## src/rtl/fptd_mux_pkg.sv

```systemverilog
// Shared lane-select definitions for the 4-to-1 operand select and the
// 1-to-4 distribution demux. Both use the same {S2,S1} encoding.
package fptd_mux_pkg;

    localparam int NUM_LANES = 4;

    // S1 picks within a pair, S2 picks the pair.
    typedef enum logic [1:0] {
        LANE_A = 2'd0,
        LANE_B = 2'd1,
        LANE_C = 2'd2,
        LANE_D = 2'd3
    } lane_sel_t;

    // Map the raw select pins onto a lane.
    function automatic lane_sel_t decode_lane(input logic s2, input logic s1);
        return lane_sel_t'({s2, s1});
    endfunction

endpackage

```

## src/rtl/demux_lane_stage.sv

```systemverilog
// One output lane of the demux: a single-entry register with a valid/ready
// handshake and a free-running count of delivered beats.
module demux_lane_stage
    import fptd_mux_pkg::*;
#(
    parameter int N     = 76,
    parameter int CNT_W = 16
) (
    input  logic             clk,
    input  logic             rst_n,
    input  logic             load,
    input  logic [N-1:0]     din,
    input  logic             out_ready,
    output logic [N-1:0]     out_data,
    output logic             out_valid,
    output logic [CNT_W-1:0] cnt,
    output logic             can_accept
);

    logic [N-1:0]     data_q, data_d;
    logic             valid_q, valid_d;
    logic [CNT_W-1:0] cnt_q, cnt_d;
    logic             fire;

    // Next-state: drain on handshake, then a load (if any) overrides the drain.
    always_comb begin
        // NOTE: every output of this block gets a default first so no path leaves it unassigned (no latch).
        data_d  = data_q;
        valid_d = valid_q;
        cnt_d   = cnt_q;
        fire    = valid_q & out_ready;
        if (fire) begin
            cnt_d   = cnt_q + CNT_W'(1);
            valid_d = 1'b0;
        end
        if (load) begin
            data_d  = din;
            valid_d = 1'b1;
        end
    end

    // State registers with synchronous active-low reset.
    always_ff @(posedge clk) begin
        // NOTE: sequential state uses <= so every flop samples pre-edge values regardless of statement order.
        if (!rst_n) begin
            // NOTE: the data register is cleared on reset because consumers may observe out_data; wide buffers that nobody reads before a write would normally be left unreset.
            data_q  <= '0;
            valid_q <= 1'b0;
            cnt_q   <= '0;
        end else begin
            data_q  <= data_d;
            valid_q <= valid_d;
            cnt_q   <= cnt_d;
        end
    end

    assign out_data   = data_q;
    assign out_valid  = valid_q;
    assign cnt        = cnt_q;
    assign can_accept = ~valid_q | out_ready;

endmodule

```

## src/rtl/demuxs_pipe.sv

```systemverilog
// 1-to-4 registered demultiplexer: steers one input stream onto lanes A..D
// by {S2,S1}. in_ready depends combinationally on the selected lane's ready.
module demuxs_pipe
    import fptd_mux_pkg::*;
#(
    parameter int N     = 76,
    parameter int CNT_W = 16
) (
    input  logic             clk,
    input  logic             rst_n,
    input  logic [N-1:0]     in_data,
    input  logic             in_valid,
    output logic             in_ready,
    input  logic             S1,
    input  logic             S2,
    output logic [N-1:0]     out_a_data,
    output logic [N-1:0]     out_b_data,
    output logic [N-1:0]     out_c_data,
    output logic [N-1:0]     out_d_data,
    output logic             out_a_valid,
    output logic             out_b_valid,
    output logic             out_c_valid,
    output logic             out_d_valid,
    input  logic             out_a_ready,
    input  logic             out_b_ready,
    input  logic             out_c_ready,
    input  logic             out_d_ready,
    output logic [CNT_W-1:0] cnt_a,
    output logic [CNT_W-1:0] cnt_b,
    output logic [CNT_W-1:0] cnt_c,
    output logic [CNT_W-1:0] cnt_d
);

    lane_sel_t              sel;
    logic [NUM_LANES-1:0]   lane_ready;
    logic [NUM_LANES-1:0]   lane_valid;
    logic [NUM_LANES-1:0]   lane_can_accept;
    logic [NUM_LANES-1:0]   lane_load;
    logic [N-1:0]           lane_data [NUM_LANES];
    logic [CNT_W-1:0]       lane_cnt  [NUM_LANES];

    assign sel        = decode_lane(S2, S1);
    assign lane_ready = {out_d_ready, out_c_ready, out_b_ready, out_a_ready};

    // Only the addressed lane gates in_ready and receives the load strobe.
    always_comb begin
        lane_load      = '0;
        in_ready       = rst_n & lane_can_accept[sel];
        lane_load[sel] = in_valid & in_ready;
    end

    for (genvar i = 0; i < NUM_LANES; i++) begin : g_lane
        demux_lane_stage #(
            .N     (N),
            .CNT_W (CNT_W)
        ) u_stage (
            .clk        (clk),
            .rst_n      (rst_n),
            .load       (lane_load[i]),
            .din        (in_data),
            .out_ready  (lane_ready[i]),
            .out_data   (lane_data[i]),
            .out_valid  (lane_valid[i]),
            .cnt        (lane_cnt[i]),
            .can_accept (lane_can_accept[i])
        );
    end

    assign out_a_data  = lane_data[LANE_A];
    assign out_b_data  = lane_data[LANE_B];
    assign out_c_data  = lane_data[LANE_C];
    assign out_d_data  = lane_data[LANE_D];
    assign out_a_valid = lane_valid[LANE_A];
    assign out_b_valid = lane_valid[LANE_B];
    assign out_c_valid = lane_valid[LANE_C];
    assign out_d_valid = lane_valid[LANE_D];
    assign cnt_a       = lane_cnt[LANE_A];
    assign cnt_b       = lane_cnt[LANE_B];
    assign cnt_c       = lane_cnt[LANE_C];
    assign cnt_d       = lane_cnt[LANE_D];

endmodule

```

## config.mk

```make
export PLATFORM = asap7
export DESIGN_NAME = demuxs_pipe
export DESIGN_NICKNAME = d
export VERILOG_FILES = /design/src/rtl/fptd_mux_pkg.sv /design/src/rtl/demux_lane_stage.sv /design/src/rtl/demuxs_pipe.sv
export SDC_FILE = /design/constraint.sdc
export NUM_CORES = 1
export LEC_CHECK = 0
export BUFFER_PORTS_ARGS = -buffer_cell BUFx3_ASAP7_75t_R
export CAP_MARGIN = 20
export CORE_MARGIN = 2.5
export CORE_UTILIZATION = 50
export CORNER = BC
export CTS_CLUSTER_SIZE = 14
export DETAILED_ROUTE_END_ITERATION = 12
export PLACE_DENSITY_LB_ADDON = 0.3
export SETUP_SLACK_MARGIN = 10.0
export SLEW_MARGIN = 10
export SYNTH_ARGS = -nofsm -noshare
export SYNTH_HDL_FRONTEND = slang
export SYNTH_SLANG_ARGS = --single-unit
```

## constraint.sdc

```tcl
# times in ps, capacitances in fF
create_clock -name clk -period 360 [get_ports clk]
set_input_delay 108 -clock clk [delete_from_list [all_inputs] [get_ports clk]]
set_output_delay 108 -clock clk [all_outputs]
set_load 1 [all_outputs]
```

==> run_results.csv, run 1 <==
group,metric,value,unit
status,outcome,"finished, final reports clean",
synthesis,synth_area,214,sq um
synthesis,synthAdderAreaFrac,0,%
sta,setup_viol,0,
grt,grt_overflow,0,
clock_network,cts_tree,"done",
die,core_area,418,sq um
power,clkPwrFrac,39.8,%
route,first_pass_iters,4,
power,p_sw,0.725,mW
setup_path,critPathMaxFanout,153,
setup_path,cp.required,429,ps
sta,max_freq,2820,MHz
sta,post-route-period-util,98.4,%
synthesis,ys_ff_latch,372,
clock_network,insertion_delay,75,ps
clock_network,clock_path_buffers,3,
grt,use_m3,20.0,%
grt,grtUsageTotal,10.8,%
die,num_rows,75,
setup_path,cp-end-kind,"flip-flop",
synthesis,synth_area_per_cell,0.124,sq um
sta,fin_worst_skew,5.09,ps
final_layout,fill_cells,2144,
final_layout,regArea,108,sq um
sta,slew_viol_final,0,
power,power,3.22,mW
power,share_comb_of_total_power,9.3,%
power,p_leak,189,nW
final_layout,fin_area,263,sq um
hold_path,hp-class,"reg -> reg",
synthesis,synth_compound_area_share,16.3,%
grt,grt_busiest_layer,"M2",
route,remaining_drc_errors,0,
route,wl,6.26,mm
setup_path,arrival,423,ps
placement,postPlaceCellArea,252,sq um
grt,grt_use_m2,21.6,%
sta,tightestPinTransition,246,ps
power,p_int,2.50,mW
synthesis,ys_seq_area_share,50.6,%
sta,finalSetupTns,0,ps
final_layout,fin_nets,2229,
route,routed-via-count,16940,
setup_path,cp-start-kind,"input pin",
grt,grt_max_degree,247,
clock_network,cts.clk_slew.worst_paths,12,ps
power,ir_worst_vdd,0.00457,V
synthesis,ys_warn_count,1,
synthesis,synth_cell_types,34,
power,seqPwrFrac,50.9,%
placement,io_buffers,457,
clock_network,cts-resized-gates,0,
sta,relSlewSlack,23.1,%
synthesis,synthXorXnorAreaFrac,0.605,%
grt,use_m4,7.57,%
synthesis,synth_nets,1821,
setup_path,critPathKind,"in -> reg",
die,ios,458,
synthesis,synthCells,1736,
clock_network,cts-htree-levels,2,
power,power.density,12200,mW/mm^2
sta,hold_viol_final,0,
sta,period_needed,354,ps
clock_network,cts_sinks,372,
power,swShare,22.5,%
route,ant_nets,0,
grt,grt_pass1_vias,15072,
die,die_x,25.7,microns
die,dieArea,661,sq um
final_layout,final_layout_size_suffix_gt1_share,29.2,%
placement,dp_hpwl,4.54,mm
die,die_h,25.7,microns
grt,grt_pass1_wl,9.06,mm
sta,rsz0062_at_grt,"no",
clock_network,numCtsBuffers,42,
die,start_util,51.3,%
synthesis,synth_comb_area_leader,"simple AND/OR/NAND/NOR gates",
route,routed_via_density,7.29,
final_layout,multi_input_area,79.5,sq um
clock_network,hold_buffers,0,
synthesis,synth_simple_gate_area_share,20.1,%
flow_run,drv_cap,0,
final_layout,area.growth.synth_to_final,22.9,%
final_layout,n_antenna_cell,0,
route,wl_per_cell,2.70,microns
route,drt_iter0_drc,445,
placement,gp_congestion,0.561,
clock_network,clock-root-buffer,"BUFx4",
clock_network,cts_setup_buffers,0,
-- critical path, stage by stage --
cell    delay, ps
BUFx5          16
BUFx24         25
BUFx24         43
BUFx6f         54
AND3x1         26
AO21x1         16
-- routing by layer --
layer | wire, microns | vias up
M5 | 402 | 6
M2 | 2060 | 8785
M6 | 0 | 4
M3 | 2750 | 1385
M7 | 0 | -
M1 | - | 6421
M4 | 1060 | 339
-- cell families (layout without fill, tap and decap cells) --
| kind of cell | Yosys count | count (layout) |
|---|---|---|
| xor+xnor | 8 | 8 |
| flops | 372 | 372 |
| compound gates | 378 | 378 |
| buf+inv | 501 | 939 |
| simple gates | 477 | 477 |
-- state kept, by name (all words and copies together), names as in the netlist --
| register | count |
|---|---|
| g_lane.u_stage.out_data | 304 |
| g_lane.u_stage.cnt | 64 |
| g_lane.u_stage.out_valid | 4 |
-- stage by stage --
step / cells / setup WS [ps] / hold WS, ps / util [%]
floorplan: 1736 / 66.0 / 37.1 / -
global placement: 2249 / 30.5 / 38.7 / 60.4
detailed placement: 2249 / 34.5 / 40.1 / 60.4
CTS: 2323 / 45.5 / 40.5 / 63.0
global route: 2324 / 37.4 / 40.3 / 63.1
finish: 2324 / 5.77 / 40.0 / 63.1
-- final timing paths --
check	cells past startpoint	slack (ps)	from	to
worst max-delay path	6	6	rst_n	g_lane[1].u_stage.out_data[0]$_SDFFE_PN0P_
worst min-delay path	1	40	g_lane[1].u_stage.cnt[12]$_SDFFE_PN0P_	g_lane[1].u_stage.cnt[12]$_SDFFE_PN0P_
worst max register to register	5	124	g_lane[0].u_stage.out_valid$_SDFFE_PN0P_	g_lane[0].u_stage.out_data[36]$_SDFFE_PN0P_
worst min register to register	1	40	g_lane[1].u_stage.cnt[12]$_SDFFE_PN0P_	g_lane[1].u_stage.cnt[12]$_SDFFE_PN0P_
-- power by group through the flow --
stage	clock (mW)	combinational (mW)	sequential [mW]
2_1_floorplan	0	0.162	1.69
3_3_place_gp	0	0.297	1.69
3_5_place_dp	0	0.298	1.69
4_1_cts	1.29	0.300	1.64
5_1_grt	1.34	0.314	1.64
6_report	1.28	0.300	1.64
-- cell type report --
class	instances	share of cell area, %
clock inverters	1	0.0277
flip-flops and latches	372	41.2
multi-input cells	863	30.2
repair buffers	480	16.5
well taps	150	1.66
clock buffers	73	4.06
inverters	385	6.42
-- cells in the final DEF (no fill, tap or decap), types with 10 or more instances in the layout --
master    netlist  layout
AO21x1        326     326
BUFx8           0      38
AND3x1        333     333
BUFx2          75      10
OR5x1          10      10
OR2x2          14      14
OAI21x1        17      17
OA21x2         10      10
DFFHQNx1      372     372
BUFx4f          4      16
OA211x2        11      11
NOR2x1         19      19
AND2x2         21      21
OR3x1          30      29
BUFx3          30     465
INVx1         380     380
OR4x1          19      18
BUFx6f          7      12
-- synth_stat cells --
library cell	instances	area share, %
AND2x2	21	0.86
AND3x1	333	14
AND4x1	3	0.14
AND5x1	9	0.49
AO21x1	326	13
AO31x2	3	0.33
AOI211x1	2	0.16
AOI21x1	7	0.38
BUFx2	75	2.6
BUFx3	30	1.2
BUFx4f	4	0.22
BUFx6f	7	0.48
DFFHQNx1	372	51
INVx1	380	7.8
INVx2	5	0.14
NAND2x1	9	0.37
NAND2x2	1	0.068
NOR2x1	19	0.78
NOR3x1	4	0.30
OA211x2	11	0.60
OA21x2	10	0.48
OA31x2	1	0.10
OAI21x1	17	0.92
OAI22x1	1	0.068
OR2x2	14	0.57
OR2x4	1	0.054
OR3x1	30	1.2
OR3x2	1	0.048
OR3x4	1	0.061
OR4x1	19	0.90
OR4x2	2	0.11
OR5x1	10	0.54
XNOR2x1	1	0.082
XNOR2x2	7	0.52
No activity file was read; power rests on OpenSTA's default activity.
==> run 2: changes to the inputs <==
--- a/config.mk
+++ b/config.mk
@@ -7,6 +7,7 @@
 export LEC_CHECK = 0
 export BUFFER_PORTS_ARGS = -buffer_cell BUFx3_ASAP7_75t_R
 export CAP_MARGIN = 20
+export CORE_ASPECT_RATIO = 0.75
 export CORE_MARGIN = 2.5
 export CORE_UTILIZATION = 50
 export CORNER = BC
==> run 2 against run 1 <==
Against the previous run: die area up 0.32%; cell area down 0.85%; clock power increased by 3%; register-to-register slack got worse by 13 ps; core utilization decreased by 0.71 points; combinational power barely moved; final cell count down 2.5%; count of clock-buffer cells in the layout shrank 43; sequential share of layout area up 0.35 points; maximum frequency increased by 12%; clock skew increased by 4.4 ps.
==> run_results.csv, run 2 (synthesized netlist as in run 1, its figures left out) <==
group,metric,value,unit
status,outcome,"finished, final reports clean",
setup_path,critPathMaxFanout,4,
final_layout,regArea,108,sq um
setup_path,cp.required,252,ps
die,num_rows,65,
setup_path,critPathKind,"reg -> out",
final_layout,fill_cells,2167,
die,start_util,51.2,%
die,die_x,28.9,microns
grt,grt_overflow,0,
sta,finalSetupTns,0,ps
grt,grtUsageTotal,10.8,%
route,routed_via_density,7.46,
route,first_pass_iters,4,
route,remaining_drc_errors,0,
clock_network,cts_sinks,372,
clock_network,clock-root-buffer,"BUFx8",
final_layout,area.growth.synth_to_final,21.8,%
sta,period_needed,315,ps
setup_path,arrival,207,ps
final_layout,final_layout_size_suffix_gt1_share,27.9,%
final_layout,mostFrequentLayoutCells,"BUFx3, INVx1, DFFHQNx1",
placement,gp_congestion,0.582,
final_layout,multi_input_area,79.5,sq um
setup_path,cpLargestDelayFamily,"simple AND/OR/NAND/NOR gates",
setup_path,cp-start-kind,"flip-flop",
setup_path,worstReg2RegStart,"g_lane[3].u_stage.out_valid$_SDFFE_PN0P_",
setup_path,crit_slowest_cell,"DFFHQNx1",
final_layout,final_common_cell,"BUFx3",
power,p_leak,188,nW
clock_network,cts-htree-levels,1,
sta,tightestPinTransition,308,ps
setup_path,critPathCapture,"in_ready",
sta,fin_worst_skew,9.45,ps
die,core_area,419,sq um
setup_path,worstSetupStartpoint,"g_lane[2].u_stage.out_valid$_SDFFE_PN0P_",
setup_path,rr_endpoint,"g_lane[3].u_stage.out_data[51]$_SDFFE_PN0P_",
route,routed-via-count,16890,
setup_path,reg2reg_depth,5,
placement,dp_hpwl,4.61,mm
power,ir_worst_vdd,0.00449,V
setup_path,cp-end-kind,"output port",
sta,hold_viol_final,0,
grt,grt_pass1_vias,15320,
sta,post-route-period-util,87.6,%
route,wl,6.26,mm
setup_path,rrSetupSlack,111,ps
grt,grt_pass1_wl,9.07,mm
sta,slew_viol_final,0,
clock_network,hold_buffers,0,
placement,io_buffers,457,
grt,grt_max_degree,129,
power,power,3.26,mW
route,drt_iter0_drc,617,
sta,rsz0062_at_grt,"no",
die,ios,458,
clock_network,cts_setup_buffers,0,
die,die_h,22.9,microns
clock_network,cts-resized-gates,0,
final_layout,largest_register_ffs,304,
setup_path,critPathBufInv,1,
clock_network,insertion_delay,78,ps
die,dieArea,663,sq um
hold_path,hp-class,"reg -> reg",
route,wl_per_cell,2.76,microns
sta,setup_viol,0,
flow_run,drv_cap,0,
clock_network,numCtsBuffers,30,
setup_path,cp_slowest_stage_delay,47,ps
final_layout,n_antenna_cell,0,
setup_path,path_cells,"NOR2x1 -> OR3x1 -> NAND2x1 -> OA21x2 -> BUFx3",
final_layout,fin_nets,2220,
setup_path,cp.depth,5,
sta,relSlewSlack,3.67,%
clock_network,cts_tree,"done",
clock_network,clock_path_buffers,3,
route,ant_nets,0,
clock_network,cts.clk_slew.worst_paths,14,ps
sta,max_freq,3170,MHz
power,power.density,12500,mW/mm^2
==> run 2: cell types whose count changed in the layout (fill, tap and decap cells not counted), sizes merged <==
cell | previous run | this run
CKINVDC | 0 | 1
BUF | 553 | 513
==> run 2: worst register-to-register path, stage by stage (launching register included) <==
cell	delay [ps]
DFFHQNx1	50
NOR2x1	21
OR3x2	31
BUFx3	25
AND3x1	97
AO21x1	16
==> run 2: how the worst min path moves through the flow <==
stage	from	to	slack [ps]	cells past startpoint
after detailed placement	g_lane[1].u_stage.cnt[12]$_SDFFE_PN0P_	g_lane[1].u_stage.cnt[12]$_SDFFE_PN0P_	39	1
after floorplan	g_lane[1].u_stage.cnt[12]$_SDFFE_PN0P_	g_lane[1].u_stage.cnt[12]$_SDFFE_PN0P_	37	1
after global routing	g_lane[1].u_stage.cnt[12]$_SDFFE_PN0P_	g_lane[1].u_stage.cnt[12]$_SDFFE_PN0P_	41	1
after CTS	g_lane[1].u_stage.cnt[12]$_SDFFE_PN0P_	g_lane[1].u_stage.cnt[12]$_SDFFE_PN0P_	39	1
after global placement	g_lane[1].u_stage.cnt[12]$_SDFFE_PN0P_	g_lane[1].u_stage.cnt[12]$_SDFFE_PN0P_	39	1
final	g_lane[1].u_stage.cnt[12]$_SDFFE_PN0P_	g_lane[1].u_stage.cnt[12]$_SDFFE_PN0P_	39	1
==> run 2: where the power goes <==
part           switching (mW)  internal [mW]
Clock                   0.581          0.741
Sequential             0.0139           1.63
Combinational           0.155          0.143
==> run 2: metal layers <==
layer  GRT usage [%]  up-vias  wire length (microns)
M4              7.29      367                   1070
M7                 0        -                      0
M3              19.9     1319                   2680
M1                 -     6371                      -
M5              4.53        0                    484
M2              21.4     8833                   2020
M6                 0        0                      0
==> run 2: through the flow <==
| step | utilization (%) | setup slack [ps] | hold slack [ps] | cell area (sq um) | std cells |
|---|---|---|---|---|---|
| 2_1_floorplan | - | 66.0 | 37.1 | 214 | 1736 |
| 3_3_place_gp | 60.0 | 53.3 | 38.8 | 251 | 2232 |
| 3_5_place_dp | 60.0 | 52.6 | 38.5 | 251 | 2232 |
| 4_1_cts | 62.3 | 41.6 | 38.9 | 261 | 2264 |
| 5_1_grt | 62.3 | 37.8 | 40.7 | 261 | 2265 |
| 6_report | 62.3 | 44.7 | 38.9 | 261 | 2265 |
==> run 2: layout make-up <==
type	instances	share of cell area, %
clock buffer	30	3.52
clock inverter	2	0.184
inverter	385	6.48
multi-input combinational	863	30.4
sequential	372	41.5
tap	130	1.45
timing repair buffer	483	16.4
==> run 3: changes to the inputs <==
--- a/config.mk
+++ b/config.mk
@@ -7,14 +7,16 @@
 export LEC_CHECK = 0
 export BUFFER_PORTS_ARGS = -buffer_cell BUFx3_ASAP7_75t_R
 export CAP_MARGIN = 20
+export CELL_PAD_IN_SITES_DETAIL_PLACEMENT = 1
+export CELL_PAD_IN_SITES_GLOBAL_PLACEMENT = 1
 export CORE_ASPECT_RATIO = 0.75
 export CORE_MARGIN = 2.5
-export CORE_UTILIZATION = 50
+export CORE_UTILIZATION = 44
 export CORNER = BC
 export CTS_CLUSTER_SIZE = 14
 export DETAILED_ROUTE_END_ITERATION = 12
 export PLACE_DENSITY_LB_ADDON = 0.3
-export SETUP_SLACK_MARGIN = 10.0
+export SETUP_SLACK_MARGIN = 50.0
 export SLEW_MARGIN = 10
 export SYNTH_ARGS = -nofsm -noshare
 export SYNTH_HDL_FRONTEND = slang
==> run 3 against run 2 <==
Against the previous run: clock power hardly changed; sequential cell count unchanged; final cell count increased by 2.0%; critical endpoint unchanged.
==> run_results.csv, run 3 (synthesized netlist as in run 1, its figures left out) <==
group,metric,value,unit
final_layout,mostFrequentLayoutCells,"BUFx3, INVx1, DFFHQNx1",
route,first_pass_iters,4,
clock_network,clock-root-buffer,"BUFx8",
final_layout,fin_nets,2220,
power,ir_worst_vdd,0.00487,V
placement,dp_hpwl,4.94,mm
setup_path,cp_slowest_stage_delay,41,ps
setup_path,path_cells,"NOR2x1 -> OR3x1 -> NAND2x1 -> OA21x2 -> BUFx3",
die,die_h,24.1,microns
final_layout,final_layout_size_suffix_gt1_share,27.9,%
grt,grt_pass1_wl,9.79,mm
die,core_area,481,sq um
hold_path,hp-class,"reg -> reg",
setup_path,critPathMaxFanout,3,
sta,finalSetupTns,0,ps
grt,grt_pass1_vias,15961,
sta,max_freq,3280,MHz
sta,setup_slack,55.1,ps
grt,grt_max_degree,177,
flow_run,drv_cap,0,
setup_path,cpLargestDelayFamily,"simple AND/OR/NAND/NOR gates",
sta,fin_worst_skew,10.1,ps
clock_network,clock_path_buffers,3,
route,wl,6.76,mm
hold_path,hold_path_depth,1,
sta,hold_viol_final,0,
placement,place_ws,53.0,ps
die,die_x,30.5,microns
setup_path,critPathBufInv,1,
power,p_leak,190,nW
route,routed-via-count,16972,
status,outcome,"finished, final reports clean",
placement,gp_congestion,0.561,
grt,grt_overflow,0,
final_layout,fin_util,54.8,%
final_layout,largest_register_ffs,304,
final_layout,n_antenna_cell,0,
clock_network,numCtsBuffers,30,
clock_network,cts-resized-gates,0,
route,remaining_drc_errors,0,
sta,period_needed,305,ps
route,drt_iter0_drc,438,
setup_path,cp.required,252,ps
route,routed_via_density,7.34,
clock_network,hold_buffers,0,
setup_path,cp.depth,5,
route,wl_per_cell,2.92,microns
die,num_rows,70,
setup_path,critPathKind,"reg -> out",
placement,io_buffers,457,
setup_path,reg2reg_depth,6,
die,start_util,44.6,%
clock_network,cts.clk_slew.worst_paths,13,ps
final_layout,area.growth.synth_to_final,22.8,%
setup_path,arrival,197,ps
sta,setup_viol,0,
setup_path,cp-end-kind,"output port",
placement,postPlaceCellArea,253,sq um
clock_network,cts-htree-levels,1,
die,ios,458,
clock_network,insertion_delay,79,ps
sta,slew_viol_final,0,
final_layout,fin_area,263,sq um
die,dieArea,735,sq um
clock_network,cts_sinks,372,
sta,relSlewSlack,0.376,%
sta,tightestPinTransition,319,ps
sta,rsz0062_at_grt,"yes",
sta,post-route-period-util,84.7,%
power,power.density,12400,mW/mm^2
sta,hold_ws,39.8,ps
setup_path,crit_slowest_cell,"DFFHQNx1",
route,ant_nets,0,
final_layout,final_common_cell,"BUFx3",
setup_path,cp-start-kind,"flip-flop",
clock_network,cts_tree,"done",
grt,grtUsageTotal,10.6,%
-- run 3: timing repair --
action,4_1_cts,5_1_grt
hold endpoints to repair,0,0
setup endpoints to repair,1,1
pin swaps,2,3
setup buffers,3,0
-- run 3: final timing paths --
kind	start	endpoint	slack, ps
min	g_lane[1].u_stage.cnt[12]$_SDFFE_PN0P_	g_lane[1].u_stage.cnt[12]$_SDFFE_PN0P_	40
max reg2reg	g_lane[1].u_stage.out_valid$_SDFFE_PN0P_	g_lane[1].u_stage.out_data[34]$_SDFFE_PN0P_	93
min reg2reg	g_lane[1].u_stage.cnt[12]$_SDFFE_PN0P_	g_lane[1].u_stage.cnt[12]$_SDFFE_PN0P_	40
max	g_lane[2].u_stage.out_valid$_SDFFE_PN0P_	in_ready	55
-- run 3: worst register-to-register path, stage delays in order, from the launching register on --
cell and delay, ps:
DFFHQNx1 41, NOR2x1 17, BUFx3 19, OR4x2 36, BUFx6f 24, AND3x1 106, AO21x1 17
-- run 3: power breakdown --
part	switching, mW	total (mW)	internal [mW]
registers	0.0138	1.64	1.63
logic	0.157	0.303	0.146
clock network	0.583	1.32	0.741
-- run 3: layer usage --
| layer | vias to the layer above | part of all wire [%] | routed length (microns) | track usage, % |
|---|---|---|---|---|
| M1 | 6372 | - | - | - |
| M2 | 9150 | 34 | 2290 | 20.6 |
| M3 | 1066 | 44 | 3000 | 20.4 |
| M4 | 380 | 13 | 898 | 6.09 |
| M5 | 4 | 8.4 | 570 | 4.85 |
| M6 | 0 | 0 | 0 | 0 |
| M7 | - | 0 | 0 | 0 |
-- run 3: layout make-up --
class	instances	area, sq um
clock buffers	30	9.19
flip-flops and latches	372	108
multi-input cells	863	79.5
fillers	3527	217
clock inverters	2	0.481
repair buffers	483	43.7
well taps	176	5.13
inverters	385	16.9
-- run 3: through the flow --
| stage | total power, mW | cells |
|---|---|---|
| after global placement | 1.99 | 2274 |
| after CTS | 3.28 | 2309 |
| final | 3.27 | 2311 |
| after detailed placement | 1.99 | 2274 |
| after global routing | 3.35 | 2311 |
| after floorplan | 1.85 | 1736 |
